**src/rtl/fifo_wr_arbiter.sv**
```systemverilog
// fifo_wr_arbiter
//   Round-robin arbiter sharing the single write port of a synchronous FIFO
//   between N_REQ producers. An owner keeps the port for up to MAX_BURST
//   consecutive words, then the search pointer rotates past it. FIFO full
//   stalls any grant without disturbing ownership.
//
// Ports
//   clk          : clock, rising edge
//   rst          : asynchronous reset, active-high; forces all outputs to 0
//   req          : per-requester write request (held until granted)
//   req_data     : requester i word in bits [i*WIDTH +: WIDTH]
//   fifo_full    : FIFO full flag; blocks all grants
//   gnt          : one-hot; word from requester i accepted this cycle
//   fifo_wr_en   : FIFO write enable (OR of gnt)
//   fifo_wr_data : granted requester's word, 0 when nothing is granted
//   busy         : high while a burst is in progress
//   owner_id     : current or most recent owner index
module fifo_wr_arbiter #(
   parameter int N_REQ     = 4,
   parameter int WIDTH     = 8,
   parameter int MAX_BURST = 4
) (
   input  logic                     clk,
   input  logic                     rst,
   input  logic [N_REQ-1:0]         req,
   input  logic [N_REQ*WIDTH-1:0]   req_data,
   input  logic                     fifo_full,
   output logic [N_REQ-1:0]         gnt,
   output logic                     fifo_wr_en,
   output logic [WIDTH-1:0]         fifo_wr_data,
   output logic                     busy,
   output logic [$clog2(N_REQ)-1:0] owner_id
);

   localparam int          OW = $clog2(N_REQ);
   localparam int          CW = $clog2(MAX_BURST + 1);
   localparam int unsigned NR = N_REQ;

   localparam logic [OW-1:0] LAST_IDX = OW'(N_REQ - 1);
   localparam logic [CW-1:0] CNT_MAX  = CW'(MAX_BURST);

   typedef enum logic {IDLE, BURST} state_t;

   state_t           state, state_n;
   logic [OW-1:0]    owner, owner_n;
   logic [OW-1:0]    rr_ptr, rr_ptr_n;
   logic [CW-1:0]    cnt, cnt_n;
   logic [CW-1:0]    cnt_inc;

   logic [OW-1:0]    pick;
   logic [OW-1:0]    cand;
   logic             pick_valid;
   logic             grant;
   logic [OW-1:0]    grant_idx;

   logic [WIDTH-1:0] words [N_REQ];

   for (genvar i = 0; i < N_REQ; i++) begin : g_unpack
      assign words[i] = req_data[i*WIDTH +: WIDTH];
   end

   function automatic logic [OW-1:0] wrap_inc(input logic [OW-1:0] v);
      return (v == LAST_IDX) ? '0 : v + OW'(1);
   endfunction

   // Rotating-priority search: offsets are visited from farthest to nearest
   // so the candidate closest to rr_ptr is the last one written and wins.
   always_comb begin
      pick       = '0;
      pick_valid = 1'b0;
      cand       = '0;
      for (int unsigned j = 0; j < NR; j++) begin
         cand = OW'((32'(rr_ptr) + NR - 1 - j) % NR);
         if (req[cand]) begin
            pick       = cand;
            pick_valid = 1'b1;
         end
      end
   end

   always_ff @(posedge clk or posedge rst) begin
      if (rst) begin
         state  <= IDLE;
         owner  <= '0;
         rr_ptr <= '0;
         cnt    <= '0;
      end else begin
         state  <= state_n;
         owner  <= owner_n;
         rr_ptr <= rr_ptr_n;
         cnt    <= cnt_n;
      end
   end

   always_comb begin
      state_n   = state;
      owner_n   = owner;
      rr_ptr_n  = rr_ptr;
      cnt_n     = cnt;
      grant     = 1'b0;
      grant_idx = owner;
      cnt_inc   = cnt + CW'(1);

      unique case (state)
         IDLE: begin
            if (!fifo_full && pick_valid) begin
               grant     = 1'b1;
               grant_idx = pick;
               owner_n   = pick;
               if (MAX_BURST == 1) begin
                  rr_ptr_n = wrap_inc(pick);
               end else begin
                  cnt_n   = CW'(1);
                  state_n = BURST;
               end
            end
         end
         BURST: begin
            // A dropped request releases ownership even while the FIFO is full.
            if (!req[owner]) begin
               state_n  = IDLE;
               rr_ptr_n = wrap_inc(owner);
               cnt_n    = '0;
            end else if (!fifo_full) begin
               grant     = 1'b1;
               grant_idx = owner;
               if (cnt_inc == CNT_MAX) begin
                  state_n  = IDLE;
                  rr_ptr_n = wrap_inc(owner);
                  cnt_n    = '0;
               end else begin
                  cnt_n = cnt_inc;
               end
            end
         end
         default: state_n = IDLE;
      endcase
   end

   // State is already cleared by the async reset, but the IDLE search still
   // sees live requests, so the grant path is gated by rst directly.
   always_comb begin
      gnt          = '0;
      fifo_wr_data = '0;
      if (grant && !rst) begin
         gnt[grant_idx] = 1'b1;
         fifo_wr_data   = words[grant_idx];
      end
   end

   assign fifo_wr_en = grant && !rst;
   assign busy       = (state == BURST) && !rst;
   assign owner_id   = rst ? '0 : owner;

endmodule

```
**config.mk**
```make
export PLATFORM = ihp-sg13g2
export DESIGN_NAME = fifo_wr_arbiter
export DESIGN_NICKNAME = d
export VERILOG_FILES = /design/src/rtl/fifo_wr_arbiter.sv
export SDC_FILE = /design/constraint.sdc
export NUM_CORES = 1
export LEC_CHECK = 0
export BUFFER_PORTS_ARGS = -buffer_cell sg13g2_buf_2
export CORE_AREA = 22 22 85 88
export CTS_CLUSTER_DIAMETER = 150
export DETAILED_ROUTE_END_ITERATION = 7
export DIE_AREA = 0 0 107 110
export GPL_TIMING_DRIVEN = 0
export PLACE_DENSITY = 0.79
export SLEW_MARGIN = 20
export SYNTH_ARGS = -nofsm -noshare
export SYNTH_HDL_FRONTEND = slang
export SYNTH_SLANG_ARGS = --single-unit
```
**constraint.sdc**
```tcl
create_clock -name clk -period 1.55 [get_ports clk]
set_clock_uncertainty 0.1 [all_clocks]
set_input_delay 0 -clock clk [delete_from_list [all_inputs] [get_ports clk]]
set_output_delay 0 -clock clk [all_outputs]
set_load 0.01 [all_outputs]
```
==> flow_metrics.tcl, run 1 <==
set metrics [dict create \
    status "complete, no violations" \
    crit_top_cell "buf_8" \
    initial_utilization_pct 38.30 \
    end_kind "primary output" \
    fp-row-count 17 \
    startpoint_type "flip-flop" \
    crit_arrival_ps 1400 \
    critical-path-max-stage-delay_ps 190 \
    crit_family "buffers and inverters" \
    worstPathRequired_ps 1450 \
    avgViaCountPerCell 5.886 \
    cts_tree "built" \
    cts_buffers 3 \
    clk_path_buf_depth 2 \
    drt_pass1_iterations 4 \
    gr-total-overflow 0 \
    path_max_fanout 8 \
    area_delta_synth_final_pct 48.53 \
    syn_avg_cell_area_um2 12.90 \
    ys_ff_latch 8 \
    htree_num_levels 1 \
    fin_crit_sh_pct 97.10 \
    mostFrequentLayoutCell "buf_2" \
    relSlewSlack_pct 89.77 \
    fmax_ghz 0.6645 \
    synth_warnings 1 \
    cts.sinks 8 \
    stdcell_count 193 \
    yosys.area_share.simple_pct 26.26 \
    dr_total_vias 1136 \
    fillers 223 \
    synth_xor_area_share_pct 0.9379 \
    nNetsFinal 234 \
    ys_seq_area_share_pct 25.32 \
    ctsRootBufferMaster "buf_2" \
    n_antenna_cell 0 \
    tap-cell-count 0 \
    min_period_ps 1505 \
    dp.cells 178 \
    die_h_um 110 \
    ys_top_cells_by_area "dfrbpq_1 (25%), mux2_1 (9.4%), o21ai_1 (9.4%)" \
    synth_comb_area_leader "compound AO/OA/AOI/OAI gates" \
    grt_pass1_wl_um 6818 \
    synth-compound-area-share_pct 28.01 \
    syn_nets 159 \
    die_area_um2 11770 \
    initialDrtViolationCount 92 \
    fin_area_um2 2299 \
    ctsHoldBuffers 0 \
    tightestPinTransition_ps 256.6 \
    dpl_cell_area_um2 2067 \
    routed_wl_um 4856 \
    hold_viol_final 0 \
    grt_antenna_before_repair 0 \
    place.gp.congestion 0.6068 \
    yosysTopAreaCellShare_pct 25.32 \
    clk_pin_slew_ps 40 \
    post_drt_wl_per_cell_um 25.16 \
    grt_pass1_vias 1031 \
    fp.dieW_um 107 \
    cp_cell_sequence "or3_1, buf_8, nor3_2, buf_8, nor2_2, inv_2, buf_8, buf_16, mux2_1, a21o_1, buf_2" \
    core_um2 4041 \
    drv_slew 0 \
    crit_slowest_cell "dfrbpq_2" \
    p_per_area_nw_per_um2 605.4 \
    maxCapViolations 0 \
    clk_latency_ps 150 \
    ant_nets 0 \
    io_buffers 54 \
    grt_usage_pct 5.391 \
    drc 0 \
    drive_gt1_share_pct 39.90 \
    final_util_pct 56.89 \
    path_buf_inv 6 \
    vdd_drop_max_v 0.01561 \
    min_path_type "in -> reg" \
    layout_common_cells "buf_2 (59), o21ai_1 (16), a21oi_1 (13), buf_1 (13)" \
    synth_mux_area_share_pct 11.84 \
    synth_area_um2 1548 \
    num_io_pins 55 \
    ys_types 29 \
    drv_fanout 0 \
    netlist_instances 120 \
    grt_max_degree 9 \
    yosys.area.top_type "dfrbpq_1" \
    worstSetupPathType "reg -> out" \
    leakage_nw 126.9 \
    setup_viol 0 \
    rsz0062_at_grt "yes" \
    dp_hpwl_um 4027 \
]
==> synth_stat cells, drive strengths merged <==
master,count
inv,10
o21ai,16
xnor2,1
a22oi,3
a21o,9
nor3,2
nand3,9
a21oi,14
nand2,6
or2,2
mux2,8
mux4,1
nand3b,1
and2,2
nor2b,2
nor2,10
dfrbpq,8
a221oi,1
nor4,2
or3,2
nand2b,6
buf,5
==> stage by stage <==
stage | TNS [ps] | total power (W) | worst slack [ps] | hold WS [ps]
after floorplan | 0 | 0.0009290 | 298.9 | -64.74
after global placement | 0 | 0.001108 | 91.42 | 99.89
after detailed placement | -1237 | 0.001148 | -217.9 | 101.5
after CTS | 0 | 0.001313 | 3.907 | 25.71
after global routing | -121.4 | 0.001474 | -26.22 | 45.78
final | 0 | 0.001392 | 45.02 | 35.46
==> timing repair <==
action,in CTS,in global routing
setup buffers,4,9
gates resized for setup,15,7
setup endpoints to repair,11,8
pin swaps,3,6
==> routing by layer <==
metal / up-vias / track usage (%) / wire length [µm]
Metal1: 580 / - / -
Metal2: 507 / 12.62 / 2203
Metal3: 47 / 9.268 / 2400
Metal4: 2 / 0 / 251
Metal5: - / 0 / 2
==> flip-flops by register name, indices dropped and copies added, names as in the netlist <==
signal	cells
rr_ptr	2
state	1
cnt	3
owner	2
==> cells by family (layout without fill, tap and decap cells) <==
kind of cell	count (synthesis)	count (layout)
and+or+nand+nor	44	44
AOI/OAI and AO/OA	43	43
buffers and inverters	15	88
muxes	9	9
DFF	8	8
xor gates and xnor gates	1	1
==> path summary, 6_finish.rpt <==
path,from,end,slack [ps],depth (start not counted)
worst min-delay path,fifo_full,cnt[1],40,3
worst max register to register,owner[1],rr_ptr[0],450,5
worst min register to register,cnt[2],cnt[2],170,2
max in group asynchronous,rst,cnt[2],1140,2
worst max-delay path,state,fifo_wr_data[5],50,11
min in group asynchronous,rst,rr_ptr[0],180,2
==> power breakdown <==
| part | switching, W | internal [W] | total (W) |
|---|---|---|---|
| clock network | 0.0000432 | 0.0000382 | 0.0000815 |
| logic | 0.000396 | 0.000457 | 0.000853 |
| registers | 0.0000517 | 0.000406 | 0.000457 |
==> worst min-delay path: stages <==
cell and delay (ps):
buf_2 90, a22oi_1 90, o21ai_1 60
==> cell type report <==
type | count | area (µm²) | area share [%]
Multi-Input combinational cell | 97 | 1058 | 46.01
Timing Repair Buffer | 71 | 693.1 | 30.15
Sequential cell | 8 | 399.2 | 17.36
Buffer | 4 | 63.50 | 2.762
Inverter | 10 | 58.06 | 2.526
Clock buffer | 3 | 27.22 | 1.184
No activity file was read; power rests on OpenSTA's default activity.
==> inputs of run 2 (changes only) <==
--- a/config.mk
+++ b/config.mk
@@ -6,6 +6,7 @@
 export NUM_CORES = 1
 export LEC_CHECK = 0
 export BUFFER_PORTS_ARGS = -buffer_cell sg13g2_buf_2
+export CAP_MARGIN = 30
 export CORE_AREA = 22 22 85 88
 export CTS_CLUSTER_DIAMETER = 150
 export DETAILED_ROUTE_END_ITERATION = 7
==> constraint.sdc (replaced) <==
create_clock -name clk -period 1.7 [get_ports clk]
set_clock_uncertainty 0.1 [all_clocks]
set_input_delay 0 -clock clk [delete_from_list [all_inputs] [get_ports clk]]
set_output_delay 0 -clock clk [all_outputs]
set_load 0.01 [all_outputs]
==> run 2 against run 1 <==
Combinational power fell by 22%. Clock power fell by 9.8%. Sequential share of layout area rose by 1.1 points. Die area did not move. Flip-flop and latch count did not move. First-iteration DRC count fell by 22%. Highest routed layer unchanged. Clock-buffer cell count did not move. Via count fell by 4.1%. Non-clock buffer count fell by 10. Final cell count fell by 5.2%.
==> flow_metrics.tcl, run 2 (synthesis gave the netlist of run 1 again) <==
set metrics [dict create \
    top_register "cnt" \
    crit_arrival_ps 1500 \
    fp.dieW_um 107 \
    routed_wl_um 4753 \
    mostFrequentLayoutCell "buf_2" \
    crit_slowest_cell "dfrbpq_2" \
    nNetsFinal 224 \
    rsz0062_at_grt "no" \
    startpoint_type "flip-flop" \
    worstSetupPathType "reg -> out" \
    reg_top3 "cnt (3), owner (2), rr_ptr (2)" \
    worstPathRequired_ps 1600 \
    area_delta_synth_final_pct 39.39 \
    post-place-ws_ps -67.87 \
    vdd_drop_max_v 0.009727 \
    grt_usage_pct 5.328 \
    grt_pass1_vias 1023 \
    largest_reg_flops 3 \
    grt_antenna_before_repair 0 \
    grt_max_degree 9 \
    io_buffers 54 \
    layout_common_cells "buf_2 (59), o21ai_1 (16), a21oi_1 (14)" \
    relSlewSlack_pct 90.05 \
    drive_gt1_share_pct 39.34 \
    drv_slew 0 \
    tap-cell-count 0 \
    p_per_area_nw_per_um2 541.3 \
    whs_ps 34.01 \
    cp_cell_sequence "or3_1, buf_4, and2_1, buf_2, buf_4, nor2_2, inv_2, buf_8, buf_4, mux2_1, a21o_1, buf_2" \
    clk_latency_ps 150 \
    path_max_fanout 8 \
    setup_ws_ps 98.19 \
    dp_hpwl_um 4027 \
    critical-path-max-stage-delay_ps 210 \
    drt_pass1_iterations 4 \
    min_path_type "in -> reg" \
    cts.sinks 8 \
    gr-total-overflow 0 \
    htree_num_levels 1 \
    fin_crit_sh_pct 94.22 \
    place.gp.congestion 0.6068 \
    fmax_ghz 0.6243 \
    ctsRootBufferMaster "buf_2" \
    drc 0 \
    die_h_um 110 \
    status "complete, no violations" \
    leakage_nw 133.3 \
    maxCapViolations 0 \
    tightestPinTransition_ps 249.4 \
    fillers 231 \
    post_drt_wl_per_cell_um 25.97 \
    ant_nets 0 \
    dr_total_vias 1089 \
    final_util_pct 53.39 \
    grt_pass1_wl_um 6739 \
    end_kind "primary output" \
    cts_tree "built" \
    initial_utilization_pct 38.30 \
    hold_viol_final 0 \
    initialDrtViolationCount 72 \
    setup_viol 0 \
    core_um2 4041 \
    fp-row-count 17 \
    avgViaCountPerCell 5.951 \
    drv_fanout 0 \
    cts_buffers 3 \
    n_antenna_cell 0 \
    num_io_pins 55 \
    die_area_um2 11770 \
    clk_pin_slew_ps 40 \
    clk_path_buf_depth 2 \
    crit_top_cell "buf_4" \
    ctsHoldBuffers 0 \
    min_period_ps 1602 \
]
-- run 2: what timing repair did --
item,CTS,global route
gates cloned,0,0
resized for setup,5,7
setup buffers,0,2
pin swaps,1,2
endpoints found under the setup margin,7,7
-- run 2: report_power, final --
group | switching [W] | total [W] | internal (W)
logic | 0.000326 | 0.000667 | 0.000340
clock network | 0.0000385 | 0.0000735 | 0.0000348
registers | 0.0000596 | 0.000428 | 0.000368
-- run 2: worst max-delay path: cells and delay by family, from the launching register on --
kind                   cells  cell delay, ps
AO/OA/AOI/OAI              1             130
buffers and inverters      7             620
multiplexers               1             170
flip-flops                 1             210
AND/OR/NAND/NOR            3             240
-- run 2: metal layers --
metal	wire, µm	track usage, %
Metal3	2338	9.268
Metal4	171	0
Metal2	2229	12.34
Metal5	13	0
-- run 2: worst paths after layout --
path | slack [ps] | to | start | cells after the start
hold / removal | 30 | cnt[1] | fifo_full | 3
hold reg to reg | 170 | cnt[2] | cnt[2] | 2
setup reg to reg | 540 | rr_ptr[1] | owner[1] | 5
setup / recovery | 100 | fifo_wr_data[5] | state | 12
max in group asynchronous | 1290 | cnt[2] | rst | 2
min in group asynchronous | 180 | rr_ptr[0] | rst | 2
-- run 2: through the flow --
stage | instance area, µm² | setup TNS (ps) | cells | total power, W
final | 2157 | 0 | 183 | 0.001168
after global routing | 2157 | 0 | 183 | 0.001238
after global placement | 2038 | 0 | 174 | 0.001011
after detailed placement | 2067 | -336.8 | 178 | 0.001046
after CTS | 2116 | 0 | 181 | 0.001133
after floorplan | 1548 | 0 | 120 | 0.0008470
-- run 2: layout make-up --
cell class	count	area [µm²]	share of cell area [%]
timing repair buffer	60	566.1	26.24
multi-input combinational	97	1049	48.61
sequential	8	397.4	18.42
clock buffer	3	27.22	1.262
inverter	10	56.25	2.607
buffer	5	61.69	2.860
==> inputs of run 3 (changes only) <==
--- a/config.mk
+++ b/config.mk
@@ -8,6 +8,7 @@
 export BUFFER_PORTS_ARGS = -buffer_cell sg13g2_buf_2
 export CAP_MARGIN = 30
 export CORE_AREA = 22 22 85 88
+export CTS_BUF_LIST = sg13g2_buf_16
 export CTS_CLUSTER_DIAMETER = 150
 export DETAILED_ROUTE_END_ITERATION = 7
 export DIE_AREA = 0 0 107 110
==> run 3 against run 2 <==
Clock power grew to 4.4 times the previous value. Final area grew 3.9%. Clock-buffer cell count is the same. First-iteration DRC count shrank 4.2%. Worst hold slack gained 35 ps. Non-clock buffer count shrank 2. Critical path type unchanged. Flip-flop and latch count is the same. Register-to-register slack lost 60 ps. Routed wire length shrank 0.78%.
==> flow_metrics.tcl, run 3 (synthesis gave the netlist of run 1 again) <==
set metrics [dict create \
    min_path_type "in -> reg" \
    min_period_ps 1612 \
    layout_common_cells "buf_2 (57), o21ai_1 (16), a21oi_1 (14)" \
    finalSetupTns_ps 0 \
    grt_pass1_wl_um 6724 \
    stdcell_count 181 \
    grt_pass1_vias 1007 \
    fp-row-count 17 \
    fp.dieW_um 107 \
    num_io_pins 55 \
    tap-cell-count 0 \
    fmax_ghz 0.6204 \
    crit_family "buffers and inverters" \
    top_register "cnt" \
    avgViaCountPerCell 5.890 \
    cts_tree "built" \
    crit_start "state" \
    dr_wl_metal4_um 148 \
    core_um2 4041 \
    cts.sinks 8 \
    drv_fanout 0 \
    p_per_area_nw_per_um2 622.9 \
    relSlewSlack_pct 90.27 \
    worstPathRequired_ps 1600 \
    clk_path_buf_depth 2 \
    dp.cells 178 \
    clk_pin_slew_ps 20 \
    fin_area_um2 2241 \
    dp_hpwl_um 4027 \
    end_kind "primary output" \
    ctsRootBufferMaster "buf_16" \
    critical-path-max-stage-delay_ps 200 \
    io_buffers 54 \
    leakage_nw 131.2 \
    dpl_cell_area_um2 2067 \
    die_h_um 110 \
    drv_slew 0 \
    vdd_drop_max_v 0.004863 \
    grt_usage_pct 5.400 \
    worstSetupPathType "reg -> out" \
    initial_utilization_pct 38.30 \
    place.gp.congestion 0.6068 \
    nNetsFinal 222 \
    crit_top_cell "buf_2" \
    area_delta_synth_final_pct 44.78 \
    clk_latency_ps 120 \
    route.metal3.wl_um 2350 \
    fin_crit_sh_pct 94.81 \
    drt_pass1_iterations 4 \
    drt-metal2-wl_um 2217 \
    dr_total_vias 1066 \
    n_antenna_cell 0 \
    routed_wl_um 4716 \
    hold_start "fifo_full" \
    startpoint_type "flip-flop" \
    setup_viol 0 \
    post_drt_wl_per_cell_um 26.06 \
    reg_top3 "cnt (3), owner (2), rr_ptr (2)" \
    crit_arrival_ps 1510 \
    status "complete, no violations" \
    crit_slowest_cell "dfrbpq_1" \
    fillers 224 \
    postCtsSetupBuffers 0 \
    initialDrtViolationCount 69 \
    grt_max_degree 9 \
    die_area_um2 11770 \
    htree_num_levels 1 \
    rsz0062_at_grt "no" \
    mostFrequentLayoutCell "buf_2" \
    cp_cell_sequence "or3_1, buf_4, and2_1, buf_2, buf_2, nor2_2, inv_2, buf_8, buf_4, mux2_1, a21o_1, buf_2" \
    path_max_fanout 8 \
    drive_gt1_share_pct 38.12 \
    r2r-start "owner[1]" \
    whs_ps 68.76 \
    maxCapViolations 0 \
    finalPower_w 0.001396 \
    drc 0 \
    grt_antenna_before_repair 0 \
    tightestPinTransition_ps 244.0 \
    path_buf_inv 7 \
    cts_buffers 3 \
    largest_reg_flops 3 \
    gr-total-overflow 0 \
    hold_viol_final 0 \
    ant_nets 0 \
]
## run 3: cell count changes in the layout (fill, tap and decap cells not counted)
cell,previous run,this run
buf_4,3,2
dfrbpq_2,3,0
buf_1,4,2
dfrbpq_1,5,8
buf_2,59,57
buf_16,0,3
## run 3: final timing paths
path / endpoint / slack [ps] / cells after the start
max: fifo_wr_data[5] / 90 / 12
min: cnt[1] / 70 / 3
max reg2reg: rr_ptr[0] / 480 / 5
min reg2reg: cnt[2] / 160 / 2
max in group asynchronous: state / 1250 / 2
min in group asynchronous: rr_ptr[1] / 230 / 2
## run 3: timing repair
| action | CTS | global route |
|---|---|---|
| endpoints found under the setup margin | 6 | 6 |
| hold buffers | 0 | 0 |
| gates resized for setup | 4 | 4 |
| pin swaps | 0 | 1 |
## run 3: final cells by class
| type | instances | area [µm²] | area share (%) |
|---|---|---|---|
| Sequential cell | 8 | 391.9 | 17.49 |
| Inverter | 10 | 56.25 | 2.510 |
| Clock buffer | 3 | 136.1 | 6.073 |
| Multi-Input combinational cell | 97 | 1049 | 46.80 |
| Buffer | 5 | 61.69 | 2.753 |
| Timing Repair Buffer | 58 | 546.1 | 24.37 |
## run 3: routing by layer
metal,track usage (%),up-vias,share of wire (%)
Metal5,0,-,0
Metal4,0,0,3.1
Metal3,9.172,34,50
Metal2,12.79,478,47
Metal1,-,554,-
## run 3: stage by stage
| step | setup WS (ps) | utilization, % |
|---|---|---|
| finish | 88.21 | 55.46 |
| global route | 1.333 | 55.46 |
| CTS | 31.19 | 54.92 |
| detailed placement | -67.87 | 51.14 |
| global placement | 241.4 | 50.43 |
| floorplan | 448.9 | - |
## run 3: tightest hold or removal path: stages
cell and delay (ps):
buf_2 100, a22oi_1 90, o21ai_1 60
## run 3: power breakdown
group / total [W] / internal, W / switching [W]
Combinational: 0.000652 / 0.000331 / 0.000321
Clock: 0.000321 / 0.000256 / 0.0000652
Sequential: 0.000422 / 0.000364 / 0.0000584
